$ cat config.mk
export PLATFORM = asap7
export DESIGN_NAME = slink_tx_rr_router
export DESIGN_NICKNAME = d
export VERILOG_FILES = /design/src/rtl/slink_tx_router_pkg.sv /design/src/rtl/slink_demet_reset.sv /design/src/rtl/slink_rr_arbiter.sv /design/src/rtl/slink_tx_rr_router.sv
export SDC_FILE = /design/constraint.sdc
export NUM_CORES = 1
export LEC_CHECK = 0
export BUFFER_PORTS_ARGS = -buffer_cell BUFx2_ASAP7_75t_R
export CELL_PAD_IN_SITES_DETAIL_PLACEMENT = 1
export CELL_PAD_IN_SITES_GLOBAL_PLACEMENT = 1
export CORE_AREA = 1 1 27.2 27.4
export CORNER = BC
export CTS_CLUSTER_SIZE = 10
export DETAILED_ROUTE_END_ITERATION = 12
export DIE_AREA = 0 0 28.2 28.4
export MAX_ROUTING_LAYER = M5
export PLACE_DENSITY_LB_ADDON = 0.25
export SLEW_MARGIN = 20
export SYNTH_ARGS = -nofsm -noshare
export SYNTH_HDL_FRONTEND = slang
export SYNTH_SLANG_ARGS = --single-unit
$ cat constraint.sdc
# times in ps, capacitances in fF
create_clock -name clk -period 650 [get_ports clk]
set_input_delay 65 -clock clk [delete_from_list [all_inputs] [get_ports clk]]
set_output_delay 65 -clock clk [all_outputs]
set_load 0.5 [all_outputs]
$ cat src/rtl/slink_tx_router_pkg.sv
// rtl/slink_tx_router_pkg.sv - shared state/mode encodings and packet-length helpers for the S-Link TX router
package slink_tx_router_pkg;

  typedef enum logic {
    IDLE  = 1'b0,
    GRANT = 1'b1
  } state_e;

  typedef enum logic {
    ARB_FIXED = 1'b0,
    ARB_RR    = 1'b1
  } arb_mode_e;

  // Wide enough for 16'hFFFF bytes at one byte per beat.
  localparam int unsigned BEAT_CNT_W = 17;

  // Data IDs at or below the threshold carry no payload beyond the header beat.
  function automatic logic is_short_pkt(input logic [7:0] data_id,
                                        input logic [7:0] short_max_id);
    return (data_id <= short_max_id);
  endfunction

  // Rounds the byte count up to whole beats; 17-bit sum keeps 16'hFFFF from wrapping.
  function automatic logic [BEAT_CNT_W-1:0] beat_count(input logic [15:0]   word_count,
                                                       input int unsigned   bpb_log2);
    logic [BEAT_CNT_W-1:0] round_up;
    logic [BEAT_CNT_W-1:0] beats;
    round_up = (17'd1 << bpb_log2) - 17'd1;
    beats    = ({1'b0, word_count} + round_up) >> bpb_log2;
    return (beats == '0) ? 17'd1 : beats;
  endfunction

  // Beats the grant must stay locked for.
  function automatic logic [BEAT_CNT_W-1:0] pkt_beats(input logic [7:0]  data_id,
                                                      input logic [15:0] word_count,
                                                      input logic [7:0]  short_max_id,
                                                      input int unsigned bpb_log2);
    if (is_short_pkt(data_id, short_max_id)) begin
      return 17'd1;
    end
    return beat_count(word_count, bpb_log2);
  endfunction

endpackage

$ cat src/rtl/slink_demet_reset.sv
// rtl/slink_demet_reset.sv - two-flop synchronizer with asynchronous active-high reset
module slink_demet_reset (
  input  logic clk,
  input  logic reset,
  input  logic sig_i,
  output logic sig_o
);

  logic ff1_q;
  logic ff2_q;

  // Two-stage resynchronization of an asynchronous level.
  always_ff @(posedge clk or posedge reset) begin
    if (reset) begin
      ff1_q <= 1'b0;
      ff2_q <= 1'b0;
    end else begin
      ff1_q <= sig_i;
      ff2_q <= ff1_q;
    end
  end

  assign sig_o = ff2_q;

endmodule

$ cat src/rtl/slink_rr_arbiter.sv
// rtl/slink_rr_arbiter.sv - combinational fixed-priority / round-robin request picker
module slink_rr_arbiter
  import slink_tx_router_pkg::*;
#(
  parameter  int unsigned NUM_REQ = 8,
  localparam int unsigned IDX_W   = $clog2(NUM_REQ)
) (
  input  logic [NUM_REQ-1:0] req_i,
  input  logic [IDX_W-1:0]   rr_ptr_i,
  input  logic               mode_i,
  output logic [IDX_W-1:0]   winner_o,
  output logic               valid_o
);

  logic [IDX_W:0]   cand_w;
  logic [IDX_W-1:0] cand;

  // Scan candidates starting at 0 (fixed) or at rr_ptr (round-robin); first hit wins.
  always_comb begin
    winner_o = '0;
    valid_o  = 1'b0;
    cand_w   = '0;
    cand     = '0;
    for (int i = 0; i < int'(NUM_REQ); i++) begin
      if (mode_i == ARB_RR) begin
        cand_w = {1'b0, rr_ptr_i} + (IDX_W+1)'(i);
      end else begin
        cand_w = (IDX_W+1)'(i);
      end
      if (cand_w >= (IDX_W+1)'(NUM_REQ)) begin
        cand_w = cand_w - (IDX_W+1)'(NUM_REQ);
      end
      cand = cand_w[IDX_W-1:0];
      if (!valid_o && req_i[cand]) begin
        valid_o  = 1'b1;
        winner_o = cand;
      end
    end
  end

endmodule

$ cat src/rtl/slink_tx_rr_router.sv
// rtl/slink_tx_rr_router.sv - S-Link TX application router, packet-locked arbitration (stats: SLINK_TX_RR_ROUTER_STATS_EN)
module slink_tx_rr_router
  import slink_tx_router_pkg::*;
#(
  parameter  int unsigned NUM_CHANNELS      = 8,
  parameter  int unsigned TX_APP_DATA_WIDTH = 64,
  parameter  logic [7:0]  SHORT_PKT_MAX_ID  = 8'h2F,
  localparam int unsigned CH_W              = $clog2(NUM_CHANNELS)
) (
  input  logic                                  clk,
  input  logic                                  reset,
  input  logic                                  enable,
  input  logic                                  arb_mode,
  input  logic [NUM_CHANNELS-1:0]               ch_enable_mask,
  input  logic [NUM_CHANNELS-1:0]               tx_sop_ch,
  input  logic [NUM_CHANNELS*8-1:0]             tx_data_id_ch,
  input  logic [NUM_CHANNELS*16-1:0]            tx_word_count_ch,
  input  logic [NUM_CHANNELS*TX_APP_DATA_WIDTH-1:0] tx_app_data_ch,
  output logic [NUM_CHANNELS-1:0]               tx_advance_ch,
  output logic                                  tx_sop,
  output logic [7:0]                            tx_data_id,
  output logic [15:0]                           tx_word_count,
  output logic [TX_APP_DATA_WIDTH-1:0]          tx_app_data,
  input  logic                                  tx_advance,
  output logic [CH_W-1:0]                       grant_ch,
  output logic                                  busy,
  output logic                                  err_abort,
  input  logic                                  err_clear
`ifdef SLINK_TX_RR_ROUTER_STATS_EN
  ,
  input  logic                                  stats_clear,
  output logic [NUM_CHANNELS*16-1:0]            pkt_count_ch
`endif
);

  localparam int unsigned BPB_LOG2 = $clog2(TX_APP_DATA_WIDTH / 8);

  logic [7:0]                   id_arr   [NUM_CHANNELS];
  logic [15:0]                  wc_arr   [NUM_CHANNELS];
  logic [TX_APP_DATA_WIDTH-1:0] data_arr [NUM_CHANNELS];

  for (genvar g = 0; g < NUM_CHANNELS; g++) begin : g_unpack
    assign id_arr[g]   = tx_data_id_ch[g*8 +: 8];
    assign wc_arr[g]   = tx_word_count_ch[g*16 +: 16];
    assign data_arr[g] = tx_app_data_ch[g*TX_APP_DATA_WIDTH +: TX_APP_DATA_WIDTH];
  end

  state_e                  state_q, state_d;
  logic [CH_W-1:0]         grant_q, grant_d;
  logic [CH_W-1:0]         rr_ptr_q, rr_ptr_d;
  logic [BEAT_CNT_W-1:0]   beats_q, beats_d;
  logic                    err_q, err_d;
  logic                    pkt_done;
  logic                    enable_ff2;
  logic [NUM_CHANNELS-1:0] req;
  logic [CH_W-1:0]         arb_winner;
  logic                    arb_valid;
  logic [CH_W-1:0]         rr_next;

  slink_demet_reset u_enable_sync (
    .clk   (clk),
    .reset (reset),
    .sig_i (enable),
    .sig_o (enable_ff2)
  );

  assign req = tx_sop_ch & ch_enable_mask & {NUM_CHANNELS{enable_ff2}};

  slink_rr_arbiter #(
    .NUM_REQ (NUM_CHANNELS)
  ) u_arbiter (
    .req_i    (req),
    .rr_ptr_i (rr_ptr_q),
    .mode_i   (arb_mode),
    .winner_o (arb_winner),
    .valid_o  (arb_valid)
  );

  assign rr_next = (grant_q == CH_W'(NUM_CHANNELS - 1)) ? '0 : grant_q + 1'b1;

  // Data path always shows the granted channel, even while idle.
  assign tx_data_id    = id_arr[grant_q];
  assign tx_word_count = wc_arr[grant_q];
  assign tx_app_data   = data_arr[grant_q];
  assign grant_ch      = grant_q;
  assign busy          = (state_q == GRANT);
  assign err_abort     = err_q;

  // Arbitrate in IDLE; in GRANT count beats down and detect dropped requests.
  always_comb begin
    state_d       = state_q;
    grant_d       = grant_q;
    rr_ptr_d      = rr_ptr_q;
    beats_d       = beats_q;
    err_d         = err_q;
    tx_sop        = 1'b0;
    tx_advance_ch = '0;
    pkt_done      = 1'b0;
    if (err_clear) begin
      err_d = 1'b0;
    end
    case (state_q)
      IDLE: begin
        if (arb_valid) begin
          grant_d = arb_winner;
          beats_d = pkt_beats(id_arr[arb_winner], wc_arr[arb_winner],
                              SHORT_PKT_MAX_ID, BPB_LOG2);
          state_d = GRANT;
        end
      end
      GRANT: begin
        tx_sop                 = tx_sop_ch[grant_q];
        tx_advance_ch[grant_q] = tx_advance;
        if (!tx_sop_ch[grant_q]) begin
          // Source gave up mid-packet: flag it and move on as if it had finished.
          err_d    = 1'b1;
          rr_ptr_d = rr_next;
          state_d  = IDLE;
        end else if (tx_advance) begin
          if (beats_q == 17'd1) begin
            pkt_done = 1'b1;
            rr_ptr_d = rr_next;
            state_d  = IDLE;
          end else begin
            beats_d = beats_q - 17'd1;
          end
        end
      end
      default: state_d = IDLE;
    endcase
  end

  // State and grant registers; reset drops any packet in flight.
  always_ff @(posedge clk or posedge reset) begin
    if (reset) begin
      state_q  <= IDLE;
      grant_q  <= '0;
      rr_ptr_q <= '0;
      beats_q  <= '0;
      err_q    <= 1'b0;
    end else begin
      state_q  <= state_d;
      grant_q  <= grant_d;
      rr_ptr_q <= rr_ptr_d;
      beats_q  <= beats_d;
      err_q    <= err_d;
    end
  end

`ifdef SLINK_TX_RR_ROUTER_STATS_EN
  logic [15:0] pkt_cnt_q [NUM_CHANNELS];

  // Per-channel completed-packet counters; clear beats increment.
  always_ff @(posedge clk or posedge reset) begin
    if (reset) begin
      for (int i = 0; i < int'(NUM_CHANNELS); i++) pkt_cnt_q[i] <= '0;
    end else if (stats_clear) begin
      for (int i = 0; i < int'(NUM_CHANNELS); i++) pkt_cnt_q[i] <= '0;
    end else if (pkt_done) begin
      pkt_cnt_q[grant_q] <= pkt_cnt_q[grant_q] + 16'd1;
    end
  end

  for (genvar g = 0; g < NUM_CHANNELS; g++) begin : g_stats
    assign pkt_count_ch[g*16 +: 16] = pkt_cnt_q[g];
  end
`endif

endmodule

### Word level (Yosys, flattened, before mapping)

Cells that the tools add are included.

| word-level totals | value |
|---|---|
| latch bits | 0 |
| logic and storage cells | 171 |
| output and inout bits | 102 |
| ROM bits | 0 |
| memories kept | 0 |
| RAM bits | 0 |
| bits of input ports | 726 |
| bits in registers | 27 |

| operators by class | value |
|---|---|
| bitwise gates (word level) | 6 |
| equality and inequality tests | 8 |
| $add $sub $neg | 18 |
| mux-type cells | 92 |
| reductions and logical operators | 19 |
| divide/modulo/power cells | 0 |
| order comparisons | 21 |
| shift-type cells | 0 |
| multiply operators | 0 |

Operators by type and width:

| cell | number |
|---|---|
| $bmux W64 S3 | 1 |
| $mux W64 | 2 |
| $mux W17 | 6 |
| $bmux W16 S3 | 2 |
| $mux W16 | 4 |
| $mux W3 | 21 |
| $bmux W8 S3 | 2 |
| $ge A4 B4 Y1 const B | 10 |
| $mux W8 | 5 |
| $lt A3 B4 Y1 const B | 9 |
| $pmux W17 S2 | 1 |
| $mux W1 | 29 |
| $mux W4 | 7 |
| $bmux W1 S3 | 9 |
| $and A8 B8 Y8 | 3 |
| $sub A3 B1 Y3 const B | 8 |
| $add A16 B3 Y17 const B | 1 |
| $eq A17 B1 Y1 const B | 1 |
| $logic_not A17 Y1 | 1 |
| $sub A17 B1 Y17 const B | 1 |
| $add A3 B3 Y4 const B | 4 |
| $mux W14 | 1 |
| $add A3 B2 Y4 const B | 2 |
| $le A8 B6 Y1 const B | 1 |
| 15 further kinds | 33 |

### Logic depth before layout (Yosys ltp)

Gate-level depths: netlist (run 1).

| logic depth | value |
|---|---|
| depth in word-level cells | 38 |
| mapped depth | 19 |
| gate-level depth less buffers | 14 |

### Modules after synthesis

A second synthesis (run 1) with hierarchy kept.

| second synthesis, totals | value |
|---|---|
| cells, all modules | 1469 |
| area, all modules | 153.075 um^2 |

Modules (own cells, without submodules):

| module | times used | seq. area each (um^2) | cells each | area an instance (um^2) |
|---|---|---|---|---|
| slink_tx_rr_router | 1 | 9.477 | 1328 | 137.766 |
| slink_rr_arbiter | 1 | 0.000 | 135 | 14.288 |
| slink_demet_reset | 1 | 0.758 | 6 | 1.021 |

### Worst setup path before layout (run 1)

Ideal clock, no wire load.

| path | value |
|---|---|
| path kind | in2reg |
| from | input port arb_mode |
| to | register beats_q[13] |
| setup time | 14.6 ps |
| arrival | 460.2 ps |
| slack | 175.2 ps |
| buffers on the path | 5 |
| cell stages on the path | 18 |
| required time | 635.4 ps |
| cell sequence | BUFx4f BUFx4f AND2x2 AOI211x1 NOR3x1 OR4x2 OR5x1 AO33x2 BUFx6f BUFx12f NAND2x2 BUFx6f OA211x2 NOR2x1 NOR2x1 AND5x2 AND5x1 OR2x2 |

| between the ends | value |
|---|---|
| cells in the longest elaborated chain, start to end | 38 |
| elaborated cells on any way between the ends | 97 |
| classes of those cells | add/sub: 9; order compare: 9; eq/ne: 1; mux: 61; bitwise: 1; reduce/logical: 16 |

Ends and longest elaborated chain:

| what | line | source |
|---|---|---|
| from (decl) | slink_tx_rr_router.sv:13 | `input logic arb_mode,` |
| parallel branches: the longest is 38 deep, another holds $ge A4 B4 Y1 | - |  |
| to (signal assigned) | slink_tx_rr_router.sv:145 | `beats_q <= beats_d;` |
| to (decl) | slink_tx_rr_router.sv:51 | `logic [BEAT_CNT_W-1:0] beats_q, beats_d;` |

Several ways; the timed one is not identified. The select of a mux whose other input is x is not followed.
A chain may end at the register's enable or synchronous reset.

### Final worst setup path (run 1)

| path | value |
|---|---|
| from | register rr_ptr_q[1] |
| to | register beats_q[13] |

| between the ends | value |
|---|---|
| cells in the longest elaborated chain, start to end | 38 |
| elaborated cells on any way between the ends | 104 |
| classes of those cells | add/sub: 16; order compare: 9; eq/ne: 1; mux: 61; bitwise: 1; reduce/logical: 16 |

Ends and longest elaborated chain:

| what | line | source |
|---|---|---|
| from (decl) | slink_tx_rr_router.sv:50 | `logic [CH_W-1:0] rr_ptr_q, rr_ptr_d;` |
| from (signal assigned) | slink_tx_rr_router.sv:144 | `rr_ptr_q <= rr_ptr_d;` |
| parallel branches: the longest is 38 deep, another holds $add A3 B1 Y4 | - |  |

Several ways; the timed one is not identified. The select of a mux whose other input is x is not followed.

==> results of run 1 <==
-- synth_stat cells (7+ instances only) --
cell	count	area share (%)
AND2x2	235	13
AND3x1	60	3.2
AND4x1	21	1.3
AND5x1	10	0.72
AO21x1	361	19
AO221x1	73	6.6
AO222x2	68	7.3
AO22x1	45	3.6
AOI21x1	9	0.65
BUFx2	140	6.3
BUFx3	10	0.54
BUFx6f	7	0.63
DFFASRHQNx1	27	6.3
INVx1	45	1.2
NAND2x1	26	1.4
NOR2x1	18	0.97
NOR3x1	9	0.89
OA211x2	65	4.7
OA21x2	107	6.7
OAI21x1	14	1.0
OR2x2	24	1.3
OR3x1	44	2.4
OR4x1	10	0.63
OR5x1	12	0.86
XNOR2x2	11	1.1
-- cells by family after synthesis --
| family | share of synthesized area [%] |
|---|---|
| buf+inv | 9.57 |
| compound gates | 53.9 |
| xor+xnor | 1.71 |
| other cells | 0.0270 |
| simple gates | 28.5 |
| flops | 6.31 |
-- final timing paths --
check / start / to / depth (start not counted)
min in group asynchronous: reset / u_enable_sync.ff1_q / 2
max reg2reg: rr_ptr_q[1] / beats_q[13] / 14
min reg2reg: u_enable_sync.ff1_q / u_enable_sync.sig_o / 1
min: enable / u_enable_sync.ff1_q / 1
max: rr_ptr_q[1] / beats_q[13] / 14
max in group asynchronous: reset / rr_ptr_q[0] / 2
-- worst register-to-register path, stage by stage, from the launching register on --
cell	delay [ps]
DFFASRHQNx1	74
XOR2x2	45
AND2x4	20
OA211x2	29
OR3x2	20
AND4x2	33
AND3x2	32
AND5x1	80
OA21x2	40
OR3x1	13
AND4x1	36
AND4x1	48
AND5x2	38
AND5x1	27
OR2x2	15
-- per-stage QoR --
step | setup slack, ps | hold WS (ps) | instances | area [sq um]
after CTS | 96.5 | 25.0 | 2479 | 220
after detailed placement | 71.3 | 32.6 | 2475 | 219
after global routing | 78.7 | 24.6 | 2485 | 222
after floorplan | 175 | 30.8 | 1552 | 163
after global placement | 75.2 | 32.9 | 2475 | 219
final | 89.7 | 26.5 | 2485 | 222
-- power by group through the flow --
stage | clock network (mW) | registers, mW | logic (mW)
2_1_floorplan | 0 | 0.133 | 3.01
6_report | 0.0459 | 0.160 | 3.67
4_1_cts | 0.0466 | 0.159 | 3.61
3_3_place_gp | 0 | 0.160 | 3.59
3_5_place_dp | 0 | 0.161 | 3.61
5_1_grt | 0.0484 | 0.162 | 3.80
-- metal layers --
metal	track usage [%]	up-vias
M5	8.52	0
M6	-	0
M7	-	-
M3	23.9	2045
M1	-	7317
M2	28.5	10900
M4	8.63	639
-- sequential cells by signal, summed over array words and instances (netlist names) --
register,flops
beats_q,17
grant_ch,3
rr_ptr_q,3
busy,1
err_abort,1
u_enable_sync.ff1_q,1
u_enable_sync.sig_o,1
-- layout make-up --
type	instances	area, sq um	area share [%]
Tie cell	27	1.18	0.533
Tap cell	243	7.09	3.20
Sequential cell	27	10.2	4.62
Clock inverter	1	0.0875	0.0395
Timing Repair Buffer	849	63.6	28.7
Inverter	49	2.35	1.06
Clock buffer	3	0.525	0.237
Multi-Input combinational cell	1286	136	61.6
==> results.cfg, run 1 <==
[run_status]
status = complete, no violations

[route]
m4_length_mm = 1.54
ant_nets = 0
drtIter0Drc = 545
wl_m2_mm = 3.31
vias = 20900
wirelength_mm = 9.87
top_layer = M5
vias_per_cell = 8.40
drc = 0
routedWlPerCell_microns = 3.97
firstDrtPassIters = 4
wl_m3_mm = 3.89

[power_and_ir_drop]
p_int_mw = 2.03
pwr-share-seq_pct = 4.1
p_clk_share_pct = 1.2
irDropWorstVdd_uv = 4520
p_total_mw = 3.88
power_leakage_nw = 132
p_comb_share_pct = 94.7
power_density_nw_per_um2 = 17500
p_sw_mw = 1.85
swShare_pct = 47.6

[clock_network]
clkSinkCount = 27
cts_root_buf = BUFx8
cts_tree = built
ctsHoldBuffers = 0
cts-resized-gates = 0
htreeDepth = 1
cts_buffers = 3
clock_latency_ps = 38
cts_setup_buffers = 0
cts_buffer_depth = 2
clk_pin_slew_worst_paths_ps = 16

[synthesis]
ys_types = 52
ys.flop_type = DFFASRHQNx1
syn_area_sq_um = 162
avgSynthCellArea_sq_um = 0.106
ys_seq_area_share_pct = 6.31
postSynth.asyncResetShare_pct = 100
ys_seq_elements = 27
syn_inst = 1526
yosysWarnings = 1

[final_layout]
syn2layout_area_growth_pct = 36.6
diodes = 0
final_nets = 2969
fin_util_pct = 32.4
layout_commonest_cell = BUFx2
layout_common_cells = BUFx2, AO21x1, AND2x2
drive_gt1_share_pct = 63.1
fill_cells = 4459

[worst_setup_path]
end_kind = register
slowest_delay_ps = 79
cp-start-kind = register
critPathMaxFanout = 22
crit_type = reg -> reg
slowest_stage = AND5x1
crit_arrival_ps = 586
ff2ff_setup_slack_ps = 90
path_buf_inv = 0
cp_cell_sequence = XOR2x2, AND2x4, OA211x2, OR3x2, AND4x2, AND3x2, AND5x1, OA21x2, OR3x1, AND4x1, AND4x1, AND5x2, AND5x1, OR2x2
critPathRequiredTime_ps = 676
path_delay_family = simple AND/OR/NAND/NOR gates

[sta]
period_share_pct = 86.2
relSlewSlack_pct = 22.2
tightestPinTransition_ps = 249
tns_ps = 0
hold_viol = 0
setup_viol = 0
worst_clock_skew_ps = 3.30
fmaxAchievable_mhz = 1780
period_needed_ps = 560
slew_violations = 0
rsz0062_at_grt = false

[global_route]
grt_first_pass_wirelength_mm = 13.4
grt_usage_pct = 18.2
grt_pass1_vias = 19600
grt_max_degree = 152
gr-total-overflow = 0

[placed_design]
place.port_buffers = 827
dp_hpwl_mm = 8.02
gp_congestion = 0.763

[floorplan]
die_w_microns = 28.2
rows = 97
start_util_pct = 23.7
die-height_microns = 28.4
boundaryPins = 828
dieArea_sq_um = 801
core_area_sq_um = 685

[worst_hold_path]
hp-class = in -> reg

[job]
maxCapViolations = 0
Power figures use the tool's default switching activity.
==> inputs of run 2 (changes only) <==
--- a/config.mk
+++ b/config.mk
@@ -15,6 +15,8 @@
 export DIE_AREA = 0 0 28.2 28.4
 export MAX_ROUTING_LAYER = M5
 export PLACE_DENSITY_LB_ADDON = 0.25
+export RECOVER_POWER = 50
+export SKIP_LAST_GASP = 1
 export SLEW_MARGIN = 20
 export SYNTH_ARGS = -nofsm -noshare
 export SYNTH_HDL_FRONTEND = slang
==> run 2 against run 1 <==
Global-route usage stayed put. Largest power group unchanged. Largest cell class unchanged. First-iteration DRC count rose by 7.9%. Critical path type unchanged. Power barely moved.
==> results.cfg, run 2 (synthesized netlist as in run 1, its figures left out) <==
[route]
drc = 0
wirelength_mm = 9.89
wl_m3_mm = 3.91
vias = 21000
routedWlPerCell_microns = 3.98
wl_m2_mm = 3.29
vias_per_cell = 8.44
firstDrtPassIters = 6
drtIter0Drc = 588
ant_nets = 0
m4_length_mm = 1.56
top_layer = M5

[worst_setup_path]
slowest_delay_ps = 74
cp_cell_sequence = INVx1, NAND2x1, AOI211x1, NOR3x1, OR4x2, OR5x1, OR2x2, NAND2x1, OA211x2, OA31x2, OA31x2, AND2x2, AND5x1, OR2x2
critPathMaxFanout = 37
cp-start-kind = register
path_delay_family = simple AND/OR/NAND/NOR gates
path_buf_inv = 1
crit_type = reg -> reg
slowest_stage = NAND2x1
end_kind = register
critPathRequiredTime_ps = 676
crit_arrival_ps = 619

[placed_design]
place.port_buffers = 827
dp_hpwl_mm = 8.02
place_inst = 2475
placed_cell_area_sq_um = 219
gp_congestion = 0.763
place_ws_ps = 71.3

[job]
maxCapViolations = 0

[sta]
period_share_pct = 91.3
hold_viol = 0
tightestPinTransition_ps = 313
hold_ws_ps = 26.5
period_needed_ps = 593
layout_setup_ws_ps = 56.8
tns_ps = 0
rsz0062_at_grt = false
worst_clock_skew_ps = 3.51
setup_viol = 0
fmaxAchievable_mhz = 1690
relSlewSlack_pct = 2.14
slew_violations = 0

[final_layout]
multi_input_area_sq_um = 136
layout_commonest_cell = BUFx2
final_area_sq_um = 221
fill_cells = 4463
layout_common_cells = BUFx2, AO21x1, AND2x2
drive_gt1_share_pct = 62.9
largest_reg_flops = 17
syn2layout_area_growth_pct = 36.3
fin_util_pct = 32.3
final_cell_count_no_fill = 2485
seqCellArea_sq_um = 10.2
diodes = 0
final_nets = 2969
largest-register = beats_q

[run_status]
status = complete, no violations

[clock_network]
ctsHoldBuffers = 0
cts_buffer_depth = 2
htreeDepth = 1
cts_buffers = 3
clk_pin_slew_worst_paths_ps = 17
clkSinkCount = 27
clock_latency_ps = 38
cts-resized-gates = 0
cts_root_buf = BUFx8
cts_tree = built
cts_setup_buffers = 0

[power_and_ir_drop]
power_leakage_nw = 131
irDropWorstVdd_uv = 4480
power_density_nw_per_um2 = 17600
p_total_mw = 3.88

[floorplan]
die-height_microns = 28.4
rows = 97
boundaryPins = 828
start_util_pct = 23.7
dieArea_sq_um = 801
die_w_microns = 28.2
core_area_sq_um = 685

[global_route]
grt_pass1_vias = 19600
grt_first_pass_wirelength_mm = 13.4
grt_usage_pct = 18.2
gr-total-overflow = 0
grt_max_degree = 152

[worst_hold_path]
hp-class = in -> reg
[run 2: cell count changes in the layout (fill, tap and decap cells not counted), moves of 2 or more]
| cell | delta |
|---|---|
| NAND2x1 | +2 |
| INVx1 | +3 |
| INVx3 | -2 |
| BUFx3 | -3 |
| NAND2x2 | -2 |
| BUFx2 | +5 |
[run 2: report_power, final]
| part | switching, mW | total (mW) | leakage, nW | internal [mW] |
|---|---|---|---|---|
| sequential | 0.0543 | 0.158 | 3.13 | 0.104 |
| combinational | 1.76 | 3.68 | 127 | 1.91 |
| clock | 0.0240 | 0.0461 | 0.522 | 0.0221 |
[run 2: area by class of cell]
class	count	area share [%]
multi-input cells	1286	61.7
repair buffers	849	28.6
flip-flops and latches	27	4.63
well taps	243	3.21
inverters	49	1.03
tie cells	27	0.535
clock buffers	3	0.238
clock inverters	1	0.0396
[run 2: worst paths after layout]
path | endpoint | cells past startpoint | slack [ps] | start
max | beats_q[13] | 14 | 57 | rr_ptr_q[1]
min | u_enable_sync.ff1_q | 1 | 27 | enable
max reg2reg | beats_q[13] | 14 | 57 | rr_ptr_q[1]
min reg2reg | u_enable_sync.sig_o | 1 | 33 | u_enable_sync.ff1_q
max in group asynchronous | rr_ptr_q[0] | 2 | 544 | reset
min in group asynchronous | u_enable_sync.ff1_q | 2 | 70 | reset
[run 2: routing by layer]
layer | global-route usage, % | vias up
M5 | 8.52 | 0
M1 | - | 7318
M4 | 8.63 | 660
M3 | 23.9 | 2151
M7 | - | -
M2 | 28.5 | 10800
M6 | - | 0
==> inputs of run 3 (changes only) <==
--- a/config.mk
+++ b/config.mk
@@ -8,11 +8,11 @@
 export BUFFER_PORTS_ARGS = -buffer_cell BUFx2_ASAP7_75t_R
 export CELL_PAD_IN_SITES_DETAIL_PLACEMENT = 1
 export CELL_PAD_IN_SITES_GLOBAL_PLACEMENT = 1
-export CORE_AREA = 1 1 27.2 27.4
+export CORE_AREA = 1 1 27.3 27.5
 export CORNER = BC
 export CTS_CLUSTER_SIZE = 10
 export DETAILED_ROUTE_END_ITERATION = 12
-export DIE_AREA = 0 0 28.2 28.4
+export DIE_AREA = 0 0 28.3 28.5
 export MAX_ROUTING_LAYER = M5
 export PLACE_DENSITY_LB_ADDON = 0.25
 export RECOVER_POWER = 50
@@ -20,4 +20,6 @@
 export SLEW_MARGIN = 20
 export SYNTH_ARGS = -nofsm -noshare
 export SYNTH_HDL_FRONTEND = slang
+export SYNTH_HIERARCHICAL = 1
+export SYNTH_MINIMUM_KEEP_SIZE = 0
 export SYNTH_SLANG_ARGS = --single-unit
==> run 3 against run 2 <==
Via count fell by 6.2%. Sequential share of layout area is 0.17 points higher. Worst hold slack worse by 0.14 ps. Clock power rose by 15%. Design area decreased by 3.6%. Register-to-register slack hardly changed. Clock-buffer cell count grew 1. Cell count down 1.9%. First-iteration DRC count shrank 25%. Sequential cell count stayed put. Area after synthesis is 5.6% lower. Power decreased by 5.5%.
==> results.cfg, run 3 <==
[run_status]
status = complete, no violations

[clock_network]
clock_latency_ps = 37
htreeDepth = 1
ctsHoldBuffers = 0
cts_setup_buffers = 0
cts_root_buf = BUFx8
cts_buffers = 3
cts-resized-gates = 0
cts_tree = built
clkSinkCount = 27
clk_pin_slew_worst_paths_ps = 15
cts_buffer_depth = 2

[power_and_ir_drop]
power_density_nw_per_um2 = 17200
power_leakage_nw = 127
irDropWorstVdd_uv = 6350

[placed_design]
gp_congestion = 0.697
dp_hpwl_mm = 7.18
place.port_buffers = 827
placed_cell_area_sq_um = 212
place_ws_ps = 59.1

[route]
drc = 0
vias = 19700
wl_m3_mm = 3.69
routedWlPerCell_microns = 3.63
wl_m2_mm = 2.95
vias_per_cell = 8.07
m4_length_mm = 1.30
firstDrtPassIters = 7
drtIter0Drc = 441
ant_nets = 0
wirelength_mm = 8.86

[sta]
period_share_pct = 91.5
slew_violations = 0
fmaxAchievable_mhz = 1680
tns_ps = 0
rsz0062_at_grt = false
hold_ws_ps = 26.4
relSlewSlack_pct = 9.16
hold_viol = 0
tightestPinTransition_ps = 291
worst_clock_skew_ps = 2.15
setup_viol = 0
period_needed_ps = 595
layout_setup_ws_ps = 55.3

[final_layout]
fin_util_pct = 31.0
layout_commonest_cell = BUFx2
largest_reg_flops = 17
diodes = 0
final_nets = 2922
final_area_sq_um = 213
syn2layout_area_growth_pct = 39.2
fill_cells = 4431
drive_gt1_share_pct = 62.3
largest-register = beats_q
layout_common_cells = BUFx2, AO21x1, AND2x2

[worst_setup_path]
crit_arrival_ps = 618
r2r_cells = 17
critPathRequiredTime_ps = 674
critPathMaxFanout = 21
cp-start-kind = register
cp-startpoint = rr_ptr_q[0]
crit_type = reg -> reg
end_kind = register
r2r_end = beats_q[11]
regToRegStartpoint = rr_ptr_q[0]
endpoint = beats_q[11]
ff2ff_setup_slack_ps = 55

[synthesis]
yosysWarnings = 34
ys_types = 45
synth_area_leaders = AO21x1, AND2x2, AO222x2
yosys.area.top_type = AO21x1
yosys.area.top_type_share_pct = 21.0
ys.flop_type = DFFASRHQNx1
avgSynthCellArea_sq_um = 0.104
ys_seq_area_share_pct = 6.69
postSynth.asyncResetShare_pct = 100
syn_area_sq_um = 153
synth_common_cells = AO21x1, AND2x2, BUFx2, OA21x2, OA211x2
ys_seq_elements = 27
syn_inst = 1469
synthMostInstantiatedCell = AO21x1

[floorplan]
die-height_microns = 28.5
core_area_sq_um = 687
boundaryPins = 828
die_w_microns = 28.3
dieArea_sq_um = 807
rows = 97
start_util_pct = 22.3

[worst_hold_path]
hp-class = in -> async

[global_route]
grt_first_pass_wirelength_mm = 12.4
grt_max_degree = 99
gr-total-overflow = 0
grt_pass1_vias = 18800
grt_usage_pct = 16.3

[job]
maxCapViolations = 0
run 3: changes by cell type in the layout (fill, tap and decap cells not counted), sizes merged, moves of 10 or more:
cell   before  now
AOI21       9   26
OR2        24   38
AND3       61   44
OA21      107   78
OR3        45   26
AO221      73   63
AND4       24   14
NAND2      31   64
run 3: worst min-delay path by stage:
stage,from,end,slack [ps]
floorplan,u_enable_sync/ff1_q,u_enable_sync/sig_o,34
global placement,u_enable_sync/ff1_q,u_enable_sync/sig_o,35
detailed placement,u_enable_sync/ff1_q,u_enable_sync/sig_o,35
CTS,reset,u_enable_sync/ff1_q,26
global route,enable,u_enable_sync/ff1_q,26
finish,reset,u_enable_sync/sig_o,26
run 3: logic make-up (layout without fill, tap and decap cells):
group                     Yosys count  after routing  share of synthesized area, %
and+or+nand+nor                   474            474                          28.0
DFF                                27             27                          6.69
buffers and inverters             204            905                          9.59
AOI/OAI and AO/OA                 745            745                          53.9
other                               2             27                        0.0571
xor gates and xnor gates           17             17                          1.78
run 3: layer usage:
| metal | part of all wire (%) | track usage (%) | up-vias |
|---|---|---|---|
| M6 | 0 | - | 0 |
| M1 | - | - | 7020 |
| M3 | 42 | 22.5 | 1694 |
| M4 | 15 | 7.51 | 637 |
| M2 | 33 | 25.0 | 10300 |
| M5 | 10 | 7.33 | 0 |
| M7 | 0 | - | - |
run 3: per-stage QoR:
step	std cells	total power, mW
final	2438	3.67
after global routing	2438	3.81
after CTS	2435	3.63
after detailed placement	2431	3.56
after global placement	2431	3.55
after floorplan	1494	2.96
run 3: critical path: stages (launching register included):
cell and delay (ps):
DFFASRHQNx1 39, INVx1 35, NAND2x1 44, AO221x1 37
OA211x2 32, AO21x2 27, OR5x1 42, OAI22x1 14
OR5x1 19, AND3x2 39, INVx1 15, AND2x2 26
AO33x2 35, AO221x1 33, OR5x1 50, OR4x1 32
XOR2x2 25, AO221x1 17
run 3: final cells by class:
type / instances / area [sq um] / area share, %
multi-input cells: 1236 / 128 / 60.1
repair buffers: 851 / 63.4 / 29.8
flip-flops and latches: 27 / 10.2 / 4.80
well taps: 243 / 7.09 / 3.33
inverters: 50 / 2.30 / 1.08
tie cells: 27 / 1.18 / 0.554
clock buffers: 4 / 0.758 / 0.356
run 3: where the power goes:
group,internal [mW],switching [mW]
logic,1.83,1.65
clock network,0.0314,0.0216
registers,0.0948,0.0429
